===== config.mk =====
export PLATFORM = asap7
export DESIGN_NAME = keypad_debouncer_flat
export DESIGN_NICKNAME = d
export VERILOG_FILES = /design/src/rtl/keypad_debouncer_if.sv /design/src/rtl/keypad_debouncer.sv /design/src/flat_wrapper.sv
export SDC_FILE = /design/constraint.sdc
export NUM_CORES = 1
export LEC_CHECK = 0
export ABC_AREA = 0
export BUFFER_PORTS_ARGS = -buffer_cell BUFx2_ASAP7_75t_R
export CAP_MARGIN = 30
export CORE_AREA = 1.5 1.5 14.1 14.3
export CORNER = BC
export CTS_CLUSTER_SIZE = 16
export DETAILED_ROUTE_END_ITERATION = 10
export DIE_AREA = 0 0 15.6 15.8
export PLACE_DENSITY = 0.68
export SLEW_MARGIN = 20
export SYNTH_ARGS = -nofsm -noshare
export SYNTH_HDL_FRONTEND = slang
export SYNTH_SLANG_ARGS = --single-unit

===== constraint.sdc =====
# times in ps, capacitances in fF
create_clock -name clock -period 320 [get_ports clock]
set_clock_uncertainty 10 [all_clocks]
set_input_delay 16 -clock clock [delete_from_list [all_inputs] [get_ports clock]]
set_output_delay 16 -clock clock [all_outputs]
set_load 3 [all_outputs]

===== src/rtl/keypad_debouncer_if.sv =====
// Front-panel signal bundle between the raw contacts and the debouncer.
// master: the panel side (drives raw contacts, observes clean levels).
// slave:  the debouncer (reads raw contacts, drives clean levels).
interface keypad_debouncer_if;
    logic [9:0] raw_keys;
    logic       raw_startn;
    logic       raw_stopn;
    logic       raw_clearn;
    logic       raw_door_closed;

    logic [9:0] keys;
    logic       key_strobe;
    logic       key_err;
    logic       startn;
    logic       stopn;
    logic       clearn;
    logic       door_closed;

    modport master (
        output raw_keys, raw_startn, raw_stopn, raw_clearn, raw_door_closed,
        input  keys, key_strobe, key_err, startn, stopn, clearn, door_closed
    );

    modport slave (
        input  raw_keys, raw_startn, raw_stopn, raw_clearn, raw_door_closed,
        output keys, key_strobe, key_err, startn, stopn, clearn, door_closed
    );
endinterface


===== src/rtl/keypad_debouncer.sv =====
// Front-panel input conditioner: synchronises and debounces 14 raw contacts
// (10 digits, start/stop/clear, door) and applies multi-digit lockout so the
// downstream encoder sees at most one digit at a time.
// Channel packing: [9:0] digits, [10] startn, [11] stopn, [12] clearn, [13] door_closed.
module keypad_debouncer #(
    parameter int DEBOUNCE_CYCLES = 16,
    parameter int CNT_W           = 5
) (
    input  logic              clock,
    input  logic              resetn,
    keypad_debouncer_if.slave pad
);
    localparam int N_CH = 14;
    // Idle levels: digits released, active-low buttons released, door open.
    localparam logic [N_CH-1:0]  IDLE = {1'b0, 3'b111, 10'b0};
    localparam logic [CNT_W-1:0] TERM = CNT_W'(DEBOUNCE_CYCLES - 1);
    localparam logic [CNT_W-1:0] ONE  = CNT_W'(1);

    logic [N_CH-1:0]  raw;
    logic [N_CH-1:0]  s1;
    logic [N_CH-1:0]  s2;
    logic [N_CH-1:0]  stable;
    logic [CNT_W-1:0] cnt [N_CH];

    logic [9:0] stable_keys;
    logic [9:0] keys_int;
    logic [9:0] key_prev;
    logic       key_multi;
    logic       key_strobe_q;

    assign raw = {pad.raw_door_closed, pad.raw_clearn, pad.raw_stopn,
                  pad.raw_startn, pad.raw_keys};

    // Two-flop synchroniser for every asynchronous contact.
    always_ff @(posedge clock or negedge resetn) begin
        if (!resetn) begin
            s1 <= IDLE;
            s2 <= IDLE;
        end else begin
            s1 <= raw;
            s2 <= s1;
        end
    end

    // Per-channel debounce: any disagreement run must last DEBOUNCE_CYCLES
    // uninterrupted cycles before stable follows; a bounce back restarts it.
    always_ff @(posedge clock or negedge resetn) begin
        if (!resetn) begin
            stable <= IDLE;
            for (int ch = 0; ch < N_CH; ch++) begin
                cnt[ch] <= '0;
            end
        end else begin
            for (int ch = 0; ch < N_CH; ch++) begin
                if (s2[ch] == stable[ch]) begin
                    cnt[ch] <= '0;
                end else if (cnt[ch] == TERM) begin
                    stable[ch] <= s2[ch];
                    cnt[ch]    <= '0;
                end else begin
                    cnt[ch] <= cnt[ch] + ONE;
                end
            end
        end
    end

    // Digit lockout: x & (x-1) is non-zero exactly when two or more bits are set.
    always_comb begin
        stable_keys = stable[9:0];
        key_multi   = |(stable_keys & (stable_keys - 10'd1));
        keys_int    = key_multi ? 10'd0 : stable_keys;
    end

    // Strobe whenever the presented digit changes to a new non-zero value.
    always_ff @(posedge clock or negedge resetn) begin
        if (!resetn) begin
            key_prev     <= '0;
            key_strobe_q <= 1'b0;
        end else begin
            key_prev     <= keys_int;
            key_strobe_q <= (keys_int != 10'd0) && (keys_int != key_prev);
        end
    end

    assign pad.keys        = keys_int;
    assign pad.key_err     = key_multi;
    assign pad.key_strobe  = key_strobe_q;
    assign pad.startn      = stable[10];
    assign pad.stopn       = stable[11];
    assign pad.clearn      = stable[12];
    assign pad.door_closed = stable[13];
endmodule


===== src/flat_wrapper.sv =====
// flat-port wrapper written by rule: the top's interface ports become plain ports
module keypad_debouncer_flat 
#(
    parameter int DEBOUNCE_CYCLES = 16,
    parameter int CNT_W           = 5
)
  (clock, resetn, pad_raw_keys, pad_raw_startn, pad_raw_stopn, pad_raw_clearn, pad_raw_door_closed, pad_keys, pad_key_strobe, pad_key_err, pad_startn, pad_stopn, pad_clearn, pad_door_closed);
  keypad_debouncer_if pad_i ();
  input  logic clock;
  input  logic resetn;
  input wire logic [$bits(pad_i.raw_keys)-1:0] pad_raw_keys;
  input wire logic [$bits(pad_i.raw_startn)-1:0] pad_raw_startn;
  input wire logic [$bits(pad_i.raw_stopn)-1:0] pad_raw_stopn;
  input wire logic [$bits(pad_i.raw_clearn)-1:0] pad_raw_clearn;
  input wire logic [$bits(pad_i.raw_door_closed)-1:0] pad_raw_door_closed;
  output wire logic [$bits(pad_i.keys)-1:0] pad_keys;
  output wire logic [$bits(pad_i.key_strobe)-1:0] pad_key_strobe;
  output wire logic [$bits(pad_i.key_err)-1:0] pad_key_err;
  output wire logic [$bits(pad_i.startn)-1:0] pad_startn;
  output wire logic [$bits(pad_i.stopn)-1:0] pad_stopn;
  output wire logic [$bits(pad_i.clearn)-1:0] pad_clearn;
  output wire logic [$bits(pad_i.door_closed)-1:0] pad_door_closed;
  assign pad_i.raw_keys = pad_raw_keys;
  assign pad_i.raw_startn = pad_raw_startn;
  assign pad_i.raw_stopn = pad_raw_stopn;
  assign pad_i.raw_clearn = pad_raw_clearn;
  assign pad_i.raw_door_closed = pad_raw_door_closed;
  assign pad_keys = pad_i.keys;
  assign pad_key_strobe = pad_i.key_strobe;
  assign pad_key_err = pad_i.key_err;
  assign pad_startn = pad_i.startn;
  assign pad_stopn = pad_i.stopn;
  assign pad_clearn = pad_i.clearn;
  assign pad_door_closed = pad_i.door_closed;
  keypad_debouncer #(.DEBOUNCE_CYCLES(DEBOUNCE_CYCLES), .CNT_W(CNT_W)) u_core (.clock(clock), .resetn(resetn), .pad(pad_i));
endmodule

==> impl_metrics.ini, run 1 <==
[routing]
drt-initial-drc-count = 78
route.final.wire_length_mm = 1.193
detail_routed_via_count_per_cell = 5.913
drc_errors = 0
via_count = 4742
avgRoutedWirePerCell_um = 1.488
drt_first_pass_iters = 3
detail-route-antenna-nets = 0

[sta]
finalCritPeriodShare_pct = 92.86
maxSlewViolCount = 0
post_route_minimum_period_ps = 297.1
grt_setup_unrepaired = no
max_clk_rate_mhz = 3365
max_slew.worst_pin.slew_ps = 185.8
fin_tns_setup_ps = 0
timing_hold_violations_final = 0
setup_violations = 0
hold-worst-slack_ps = 2.609
timing.max_slew.rel_slack_pct = 41.95

[pwr]
cellInternalPower_mw = 0.8460
swShare_pct = 26.31
switching_pwr_mw = 0.3021
ir_worst_vdd_mv = 4.064
power.share.combinational_pct = 9.4
p_leak_nw = 47.19
clock_power_share_pct = 53.5
p_seq_share_pct = 37.1
powerDensity_nw_per_um2 = 11670

[layout]
final_design_area_no_fill_um2 = 98.37
diodes = 0
nFillCells = 725
most_frequent_cells_in_the_layout = DFFASRHQNx1_ASAP7_75t_R (123), TIEHIx1_ASAP7_75t_R (123), BUFx2_ASAP7_75t_R (110)
final_cell_count_no_fill = 802
final_core_utilization_pct = 62.95
syn2layout_area_growth_pct = 27.59
fraction_of_final_layout_cells_sized_beyond_drive_strength_1_pct = 34.51
nets_finish = 716

[clock_network]
path_clk_slew_ps = 11
tritoncts_clock_tree = done
cts_inserted_buffers = 17
cts_root_buffer = BUFx4_ASAP7_75t_R
clock_tree.buffer_depth = 2
cts_num_sinks = 123
clock_tree.htree_level_count = 4
clock_latency_on_the_worst_skew_pair_ps = 61
cts_repair_resize_count = 0

[worst_setup_path]
r2r_cells = 9
crit_path_start = u_core.stable[4]
setup.worst_path.end_class = primary output
critPathArrivalTime_ps = 271
regToRegStartpoint = u_core.stable[4]
worst_setup_path_endpoint = pad_keys[1]
r2r_setup_slack_ps = 49
start_to_end_type_of_the_worst_setup_path = reg -> out
sort_of_element_at_the_start_of_the_critical_path = register
critical_path.most_common_cell = BUFx3_ASAP7_75t_R
cp_max_fo = 9
r2r-end = u_core.pad.key_strobe
timing.critical_path.slowest_cell_delay_ps = 49
crit_required_ps = 294
critical_path.cell_chain = BUFx3, AND5x1, AOI211x1, AO22x2, BUFx3, NOR2x1, BUFx2
timing.critical_path.slowest_stage_cell = DFFASRHQNx1_ASAP7_75t_R

[job]
maxCapViolations = 0

[floorplan]
io_pins = 32
placementRows = 46
design.die.area_um2 = 246.5
die_width_um = 15.60
initial_core_util_pct = 49.34
die_y_um = 15.80
placeableCoreArea_um2 = 156.3

[synthesis]
syn-instance-count = 444
yosys_warnings = 1
synth_area_per_cell_um2 = 0.1736
synth_seq_cells = 123
syn-cell-area_um2 = 77.10
sequential_area_share_after_synthesis_pct = 60.48
synthDistinctLibCells = 31

[global_routing]
number_of_global_route_vias_before_repair = 4591
first_pass_grt_wire_length_mm = 2.063
grt_start_max_net_pins = 52
global_route_usage_over_all_layers_pct = 6.364
grt_overflow = 0

[place]
port_buffer_count = 31
instance_area_after_placement_um2 = 87.23
gpl.final_weighted_congestion = 0.5254
numPlacedInstances = 688
post-dp-hpwl_um = 797.6

[hold_path]
hp-class = in -> reg

[outcome]
result_of_the_run = finished clean
flip-flops by register name (all words and copies together) (netlist names):
name,count
u_core.cnt,70
u_core.pad.key_strobe,1
u_core.stable,14
u_core.key_prev,10
u_core.s1,14
u_core.s2,14
critical path, delay by kind of cell (launching register included):
family / cells / cell delay (ps)
buffers and inverters: 3 / 66
and+or+nand+nor: 2 / 47
DFF: 1 / 49
AOI/OAI and AO/OA: 2 / 45
cells in the mapped netlist:
cell                     count  area (um2)
DFFASRHQNx1_ASAP7_75t_R    123       46.63
AND3x1_ASAP7_75t_R          48       4.199
INVx1_ASAP7_75t_R           47       2.056
AND2x2_ASAP7_75t_R          32       2.799
NOR2x1_ASAP7_75t_R          30       2.624
XOR2x2_ASAP7_75t_R          30       4.811
NAND2x1_ASAP7_75t_R         23       2.012
OR3x1_ASAP7_75t_R           16       1.400
AOI21x1_ASAP7_75t_R         15       1.750
OAI21x1_ASAP7_75t_R         15       1.750
OR2x2_ASAP7_75t_R           15       1.312
AND4x1_ASAP7_75t_R           7      0.7144
OA21x2_ASAP7_75t_R           6      0.6124
AO21x1_ASAP7_75t_R           5      0.4374
BUFx2_ASAP7_75t_R            5      0.3645
NAND3x1_ASAP7_75t_R          4      0.6415
BUFx6f_ASAP7_75t_R           3      0.4374
OR4x1_ASAP7_75t_R            3      0.3062
AND5x1_ASAP7_75t_R           2      0.2333
OA211x2_ASAP7_75t_R          2      0.2333
OA22x2_ASAP7_75t_R           2      0.2916
OR5x1_ASAP7_75t_R            2      0.2333
AND3x4_ASAP7_75t_R           1      0.2041
AO211x2_ASAP7_75t_R          1      0.2333
AO22x2_ASAP7_75t_R           1      0.1458
AO32x1_ASAP7_75t_R           1      0.1166
AOI211x1_ASAP7_75t_R         1      0.1750
BUFx3_ASAP7_75t_R            1     0.08748
BUFx4f_ASAP7_75t_R           1      0.1166
MAJx2_ASAP7_75t_R            1      0.1312
TIEHIx1_ASAP7_75t_R          1     0.04374
metrics by stage:
| stage | worst slack, ps | total power [mW] |
|---|---|---|
| 3_3_place_gp | 57.76 | 0.5178 |
| 3_5_place_dp | 52.99 | 0.5198 |
| 4_1_cts | 2.865 | 1.156 |
| 5_1_grt | 11.73 | 1.185 |
| 2_1_floorplan | 67.99 | 0.4972 |
| 6_report | 22.86 | 1.148 |
worst min-delay path by stage:
stage / from / end / slack, ps / depth (start not counted)
floorplan: resetn / u_core.s1[10] / -20 / 0
global placement: pad_raw_keys[9] / u_core.s1[9] / 7 / 1
detailed placement: pad_raw_startn / u_core.s1[10] / 7 / 1
CTS: pad_raw_startn / u_core.s1[10] / 0.6 / 6
global route: pad_raw_keys[5] / u_core.s1[5] / 0.2 / 6
finish: pad_raw_keys[6] / u_core.s1[6] / 3 / 6
power by group through the flow:
stage	combinational, mW	clock [mW]	sequential [mW]
2_1_floorplan	0.0664	0	0.431
3_3_place_gp	0.0852	0	0.433
3_5_place_dp	0.0863	0	0.434
4_1_cts	0.107	0.623	0.426
5_1_grt	0.114	0.644	0.427
6_report	0.108	0.615	0.426
logic make-up (layout without fill, tap and decap cells):
group                      count (synthesis)  in the layout  share of synthesized area [%]
xor gates and xnor gates                  30             30                          6.241
and+or+nand+nor                          183            183                          21.63
DFF                                      123            123                          60.48
buffers and inverters                     57            201                          3.971
adders and majority gates                  1              1                         0.1702
AOI/OAI and AO/OA                         49             49                          7.451
other                                      1            123                        0.05673
routing by layer:
metal / GRT usage, % / wire (um)
M4: 2.819 / 94
M3: 13.23 / 628
M2: 13.14 / 443
M7: 0 / 0
M6: 0 / 0
M5: 1.992 / 26
layout make-up:
type / instances / area, um2 / share of cell area, %
sequential: 123 / 46.63 / 47.40
multi-input combinational: 263 / 27.37 / 27.82
timing repair buffer: 125 / 9.433 / 9.589
tie: 123 / 5.380 / 5.469
clock buffer: 24 / 4.403 / 4.476
tap: 92 / 2.683 / 2.727
inverter: 47 / 2.056 / 2.090
clock inverter: 5 / 0.4228 / 0.4298
repair_timing:
action	CTS	global route
setup buffers	2	6
endpoints found under the hold margin	69	1
setup endpoints to repair	1	7
pin swaps	0	1
hold buffers	76	1
No activity file was read; power rests on OpenSTA's default activity.
==> run 2: changes to the inputs <==
Settings changed: BUFFER_PORTS_ARGS -buffer_cell BUFx2_ASAP7_75t_R to -buffer_cell BUFx4_ASAP7_75t_R.
==> run 2 against run 1 <==
  * Core utilization increased by 0.94 points
  * Die area stayed put
  * First-iteration DRC count is 96% higher
  * Design area up 1.5%
  * Critical path depth stayed put
  * Global-route usage grew 0.063 points
  * Sequential power is essentially flat
  * Wire length grew 1.7%
  * Count of clock-buffer cells in the layout increased by 2
  * Sequential cell count stayed put
  * Total power is 6.2% higher
  * Critical endpoint unchanged
  * Largest cell class unchanged
  * Largest power group unchanged
==> impl_metrics.ini, run 2 (synthesis results as in run 1) <==
[layout]
fraction_of_final_layout_cells_sized_beyond_drive_strength_1_pct = 34.60
diodes = 0
seq_area_um2 = 46.63
most_frequent_cells_in_the_layout = DFFASRHQNx1_ASAP7_75t_R (123), TIEHIx1_ASAP7_75t_R (123), BUFx2_ASAP7_75t_R (78)
nets_finish = 714
largest_register_ffs = 70
nFillCells = 775
final_cell_count_no_fill = 803
max_flop_register = u_core.cnt
syn2layout_area_growth_pct = 29.50
multi_input_comb_area_um2 = 27.37

[routing]
wl_m4_um = 93
drt-initial-drc-count = 153
topRoutingLayerUsed = M5
drc_errors = 0
routedLengthm2_um = 447
via_count = 4778
route.final.wire_length_mm = 1.213
m3_length_um = 644
detail-route-antenna-nets = 0
drt_first_pass_iters = 3
avgRoutedWirePerCell_um = 1.511
detail_routed_via_count_per_cell = 5.950

[global_routing]
global_route_usage_over_all_layers_pct = 6.427
grt_start_max_net_pins = 59
grt_overflow = 0
first_pass_grt_wire_length_mm = 2.077
number_of_global_route_vias_before_repair = 4615

[floorplan]
die_width_um = 15.60
placeableCoreArea_um2 = 156.3
placementRows = 46
io_pins = 32
initial_core_util_pct = 49.34
design.die.area_um2 = 246.5
die_y_um = 15.80

[worst_setup_path]
setup.worst_path.end_class = primary output
regToRegStartpoint = u_core.stable[0]
start_to_end_type_of_the_worst_setup_path = reg -> out
sort_of_element_at_the_start_of_the_critical_path = register
cp_max_fo = 10
crit_path_start = u_core.stable[0]
crit_required_ps = 294
critPathArrivalTime_ps = 277

[clock_network]
cts_num_sinks = 123
clock_tree.buffer_depth = 2
path_clk_slew_ps = 11
cts_root_buffer = BUFx4_ASAP7_75t_R
clock_latency_on_the_worst_skew_pair_ps = 64
cts_inserted_buffers = 17
tritoncts_clock_tree = done
cts_repair_resize_count = 0
clock_tree.htree_level_count = 4

[pwr]
switching_pwr_mw = 0.3164
p_leak_nw = 48.88
ir_worst_vdd_mv = 4.488
post-layout-total-power_mw = 1.220
clock_power_share_pct = 56.1
power.share.combinational_pct = 9.0
p_seq_share_pct = 34.9
swShare_pct = 25.94
powerDensity_nw_per_um2 = 12220
cellInternalPower_mw = 0.9032

[place]
place_ws_ps = 48.79
port_buffer_count = 31
post-dp-hpwl_um = 821.7
numPlacedInstances = 687
gpl.final_weighted_congestion = 0.5333

[sta]
grt_setup_unrepaired = no
final.setup.worst_slack_ps = 17.46
max_clk_rate_mhz = 3305
finalCritPeriodShare_pct = 94.54
max_slew.worst_pin.slew_ps = 201.6
post_route_minimum_period_ps = 302.5
timing_hold_violations_final = 0
setup_violations = 0
timing.max_slew.rel_slack_pct = 37.01
maxSlewViolCount = 0
fin_tns_setup_ps = 0

[outcome]
result_of_the_run = finished clean

[job]
maxCapViolations = 0

[hold_path]
hp-class = in -> async
==> run 2: cell types whose count changed in the layout (fill, tap and decap cells not counted), moves of 2 or more <==
cell / previous run / this run
BUFx12_ASAP7_75t_R: 2 / 4
BUFx4_ASAP7_75t_R: 1 / 32
BUFx3_ASAP7_75t_R: 17 / 14
BUFx2_ASAP7_75t_R: 110 / 78
==> run 2: metal layers <==
layer	up-vias	global-route usage, %
M7	-	0
M6	0	0
M5	0	2.009
M4	33	2.724
M3	185	13.28
M2	2730	13.49
M1	1830	-
==> run 2: stage by stage <==
step / hold slack [ps] / cell area, um2 / utilization [%]
5_1_grt: 4.806 / 99.84 / 63.89
2_1_floorplan: -19.79 / 82.44 / -
3_3_place_gp: 12.27 / 88.03 / 56.34
6_report: 2.897 / 99.84 / 63.89
4_1_cts: 5.576 / 99.32 / 63.56
3_5_place_dp: 12.31 / 88.03 / 56.34
==> run 2: final cells by class <==
class,count,share of cell area (%)
repair buffers,123,10.24
well taps,92,2.687
inverters,47,2.059
flip-flops and latches,123,46.70
clock buffers,26,4.980
multi-input cells,263,27.41
tie cells,123,5.388
clock inverters,6,0.5403
==> run 2: what timing repair did <==
action	in CTS	in global routing
hold buffers	76	0
setup endpoints to repair	5	5
endpoints found under the hold margin	81	0
pin swaps	0	1
cloned	0	0
setup buffers	2	6
==> run 2: power by group through the flow <==
| stage | Sequential (mW) | Combinational (mW) | Clock [mW] |
|---|---|---|---|
| after floorplan | 0.431 | 0.0664 | 0 |
| after global placement | 0.433 | 0.0873 | 0 |
| after detailed placement | 0.434 | 0.0882 | 0 |
| after CTS | 0.426 | 0.109 | 0.690 |
| after global routing | 0.427 | 0.115 | 0.712 |
| final | 0.426 | 0.109 | 0.685 |
==> run 2: worst paths after layout <==
kind                                         end  slack [ps]  depth (start not counted)
max in group asynchronous          u_core.s1[13]         209                          6
max                                  pad_keys[1]          17                          7
min reg2reg                         u_core.s2[0]          18                          1
max reg2reg                u_core.pad.key_strobe          56                          9
min                               u_core.cnt[22]           3                          6
min in group clock                  u_core.s1[1]           6                          6
==> run 2: critical path, cell delays in order (launching register included) <==
cell                     delay, ps
DFFASRHQNx1_ASAP7_75t_R         56
AND4x1_ASAP7_75t_R              26
OA211x2_ASAP7_75t_R             32
AOI21x1_ASAP7_75t_R             12
AO22x2_ASAP7_75t_R              27
BUFx3_ASAP7_75t_R               23
NOR2x1_ASAP7_75t_R              13
BUFx4_ASAP7_75t_R               23
==> run 3: changes to the inputs <==
Settings changed: ABC_CLOCK_PERIOD_IN_PS from default to 320, CORE_AREA 1.5 1.5 14.1 14.3 to 1.5 1.5 13 15.5, DIE_AREA 0 0 15.6 15.8 to 0 0 14.5 17.
==> run 3 against run 2 <==
  * Critical path depth unchanged
  * Via count down 1.7%
  * Final cell count up 1.6%
  * Total power down 4.6%
  * Non-clock buffer count up 5
  * Die area about the same
  * Sequential share of layout area down 0.19 points
  * Core utilization down 0.30 points
  * Sequential cell count unchanged
  * Setup slack better by 1.8 ps
  * Largest power group unchanged
  * Register-to-register slack worse by 7 ps
==> impl_metrics.ini, run 3 (synthesis results as in run 1) <==
[outcome]
result_of_the_run = finished clean

[sta]
max_clk_rate_mhz = 3325
timing.max_slew.rel_slack_pct = 65.42
setup_violations = 0
finalCritPeriodShare_pct = 93.99
grt_setup_unrepaired = no
timing_hold_violations_final = 0
hold-worst-slack_ps = 7.810
fin_tns_setup_ps = 0
max_slew.worst_pin.slew_ps = 110.7
final.setup.worst_slack_ps = 19.23
maxSlewViolCount = 0
post_route_minimum_period_ps = 300.8

[job]
maxCapViolations = 0

[floorplan]
io_pins = 32
die_width_um = 14.50
initial_core_util_pct = 48.91
placeableCoreArea_um2 = 157.6
design.die.area_um2 = 246.5
placementRows = 51
die_y_um = 17

[worst_setup_path]
setup.worst_path.end_class = primary output
regToRegStartpoint = u_core.stable[0]
r2r-end = u_core.pad.key_strobe
critPathArrivalTime_ps = 275
r2r_setup_slack_ps = 49
sort_of_element_at_the_start_of_the_critical_path = register
start_to_end_type_of_the_worst_setup_path = reg -> out
r2r_cells = 9
cp_max_fo = 11
crit_required_ps = 294

[global_routing]
number_of_global_route_vias_before_repair = 4633
grt_start_max_net_pins = 62
grt_overflow = 0
first_pass_grt_wire_length_mm = 2.060
global_route_usage_over_all_layers_pct = 6.347

[layout]
largest_register_ffs = 70
nFillCells = 797
nets_finish = 719
diodes = 0
syn2layout_area_growth_pct = 30.03
final_design_area_no_fill_um2 = 100.3
most_frequent_cells_in_the_layout = DFFASRHQNx1_ASAP7_75t_R (123), TIEHIx1_ASAP7_75t_R (123), BUFx2_ASAP7_75t_R (78)
fraction_of_final_layout_cells_sized_beyond_drive_strength_1_pct = 34.87
max_flop_register = u_core.cnt

[place]
gpl.final_weighted_congestion = 0.5244
post-dp-hpwl_um = 794.9
instance_area_after_placement_um2 = 88.35
place_ws_ps = 45.93
port_buffer_count = 31

[hold_path]
holdCritStartpoint = pad_raw_keys[3]
hp-class = in -> reg
hold_end = u_core.s1[3]
worst_hold_path_cells = 6

[pwr]
ir_worst_vdd_mv = 4.500
post-layout-total-power_mw = 1.164
powerDensity_nw_per_um2 = 11610
p_leak_nw = 49.12

[clock_network]
cts_root_buffer = BUFx4_ASAP7_75t_R
cts_num_sinks = 123
clock_latency_on_the_worst_skew_pair_ps = 61
clock_tree.buffer_depth = 2
tritoncts_clock_tree = done
path_clk_slew_ps = 11
clock_tree.htree_level_count = 4
cts_inserted_buffers = 17

[routing]
route.final.wire_length_mm = 1.188
via_count = 4695
avgRoutedWirePerCell_um = 1.456
drc_errors = 0
detail_routed_via_count_per_cell = 5.754
drt-initial-drc-count = 102
drt_first_pass_iters = 2
detail-route-antenna-nets = 0
[run 3: cell count changes in the layout (fill, tap and decap cells not counted)]
cell / previous run / this run
INVx4_ASAP7_75t_R: 3 / 0
INVx3_ASAP7_75t_R: 1 / 4
BUFx12_ASAP7_75t_R: 4 / 1
BUFx8_ASAP7_75t_R: 3 / 5
BUFx16f_ASAP7_75t_R: 0 / 1
INVx5_ASAP7_75t_R: 2 / 1
BUFx3_ASAP7_75t_R: 14 / 19
BUFx6f_ASAP7_75t_R: 2 / 1
[run 3: timing repair]
item | in CTS | in global routing
resized for setup | 0 | 0
hold buffers | 76 | 0
setup endpoints to repair | 2 | 2
endpoints found under the hold margin | 78 | 0
pin swaps | 0 | 1
setup buffers | 2 | 9
[run 3: worst max-delay path, cell delays in order, from the launching register on]
cell                     delay [ps]
DFFASRHQNx1_ASAP7_75t_R          57
AND4x1_ASAP7_75t_R               26
OA211x2_ASAP7_75t_R              32
AOI21x1_ASAP7_75t_R              12
AO22x2_ASAP7_75t_R               28
BUFx3_ASAP7_75t_R                23
NOR2x1_ASAP7_75t_R               11
BUFx4_ASAP7_75t_R                23
[run 3: layer usage]
metal | part of all wire [%] | track usage, % | routed length (um) | vias up
M1 | - | - | - | 1838
M2 | 35 | 12.50 | 415 | 2632
M3 | 54 | 13.57 | 644 | 196
M4 | 7.6 | 2.707 | 90 | 29
M5 | 3.1 | 2.258 | 37 | 0
M6 | 0 | 0 | 0 | 0
M7 | 0 | 0 | 0 | -
[run 3: how the worst max path moves through the flow]
stage / cells past startpoint / startpoint / slack [ps] / to
final: 7 / u_core.stable[0] / 19 / pad_keys[5]
after global routing: 7 / u_core.stable[0] / 6 / pad_keys[5]
after CTS: 7 / u_core.stable[0] / 0.6 / pad_keys[5]
after detailed placement: 8 / u_core.stable[1] / 46 / u_core.pad.key_strobe
after global placement: 8 / u_core.stable[1] / 50 / u_core.pad.key_strobe
after floorplan: 10 / u_core.stable[5] / 68 / u_core.pad.key_strobe
[run 3: stage by stage]
| step | utilization (%) | std cells |
|---|---|---|
| 5_1_grt | 63.60 | 816 |
| 2_1_floorplan | - | 566 |
| 3_3_place_gp | 56.05 | 698 |
| 3_5_place_dp | 56.05 | 698 |
| 4_1_cts | 62.86 | 806 |
| 6_report | 63.60 | 816 |
[run 3: power breakdown]
part | internal (mW) | switching [mW]
registers | 0.402 | 0.0233
clock network | 0.401 | 0.225
logic | 0.0620 | 0.0495
total | 0.866 | 0.298
[run 3: cell type report]
cell class / instances / area, um2 / area share [%]
sequential: 123 / 46.63 / 46.51
multi-input combinational: 263 / 27.37 / 27.30
timing repair buffer: 128 / 10.83 / 10.81
tie: 123 / 5.380 / 5.366
clock buffer: 25 / 4.622 / 4.610
tap: 102 / 2.974 / 2.967
inverter: 47 / 2.056 / 2.051
clock inverter: 5 / 0.3937 / 0.3927
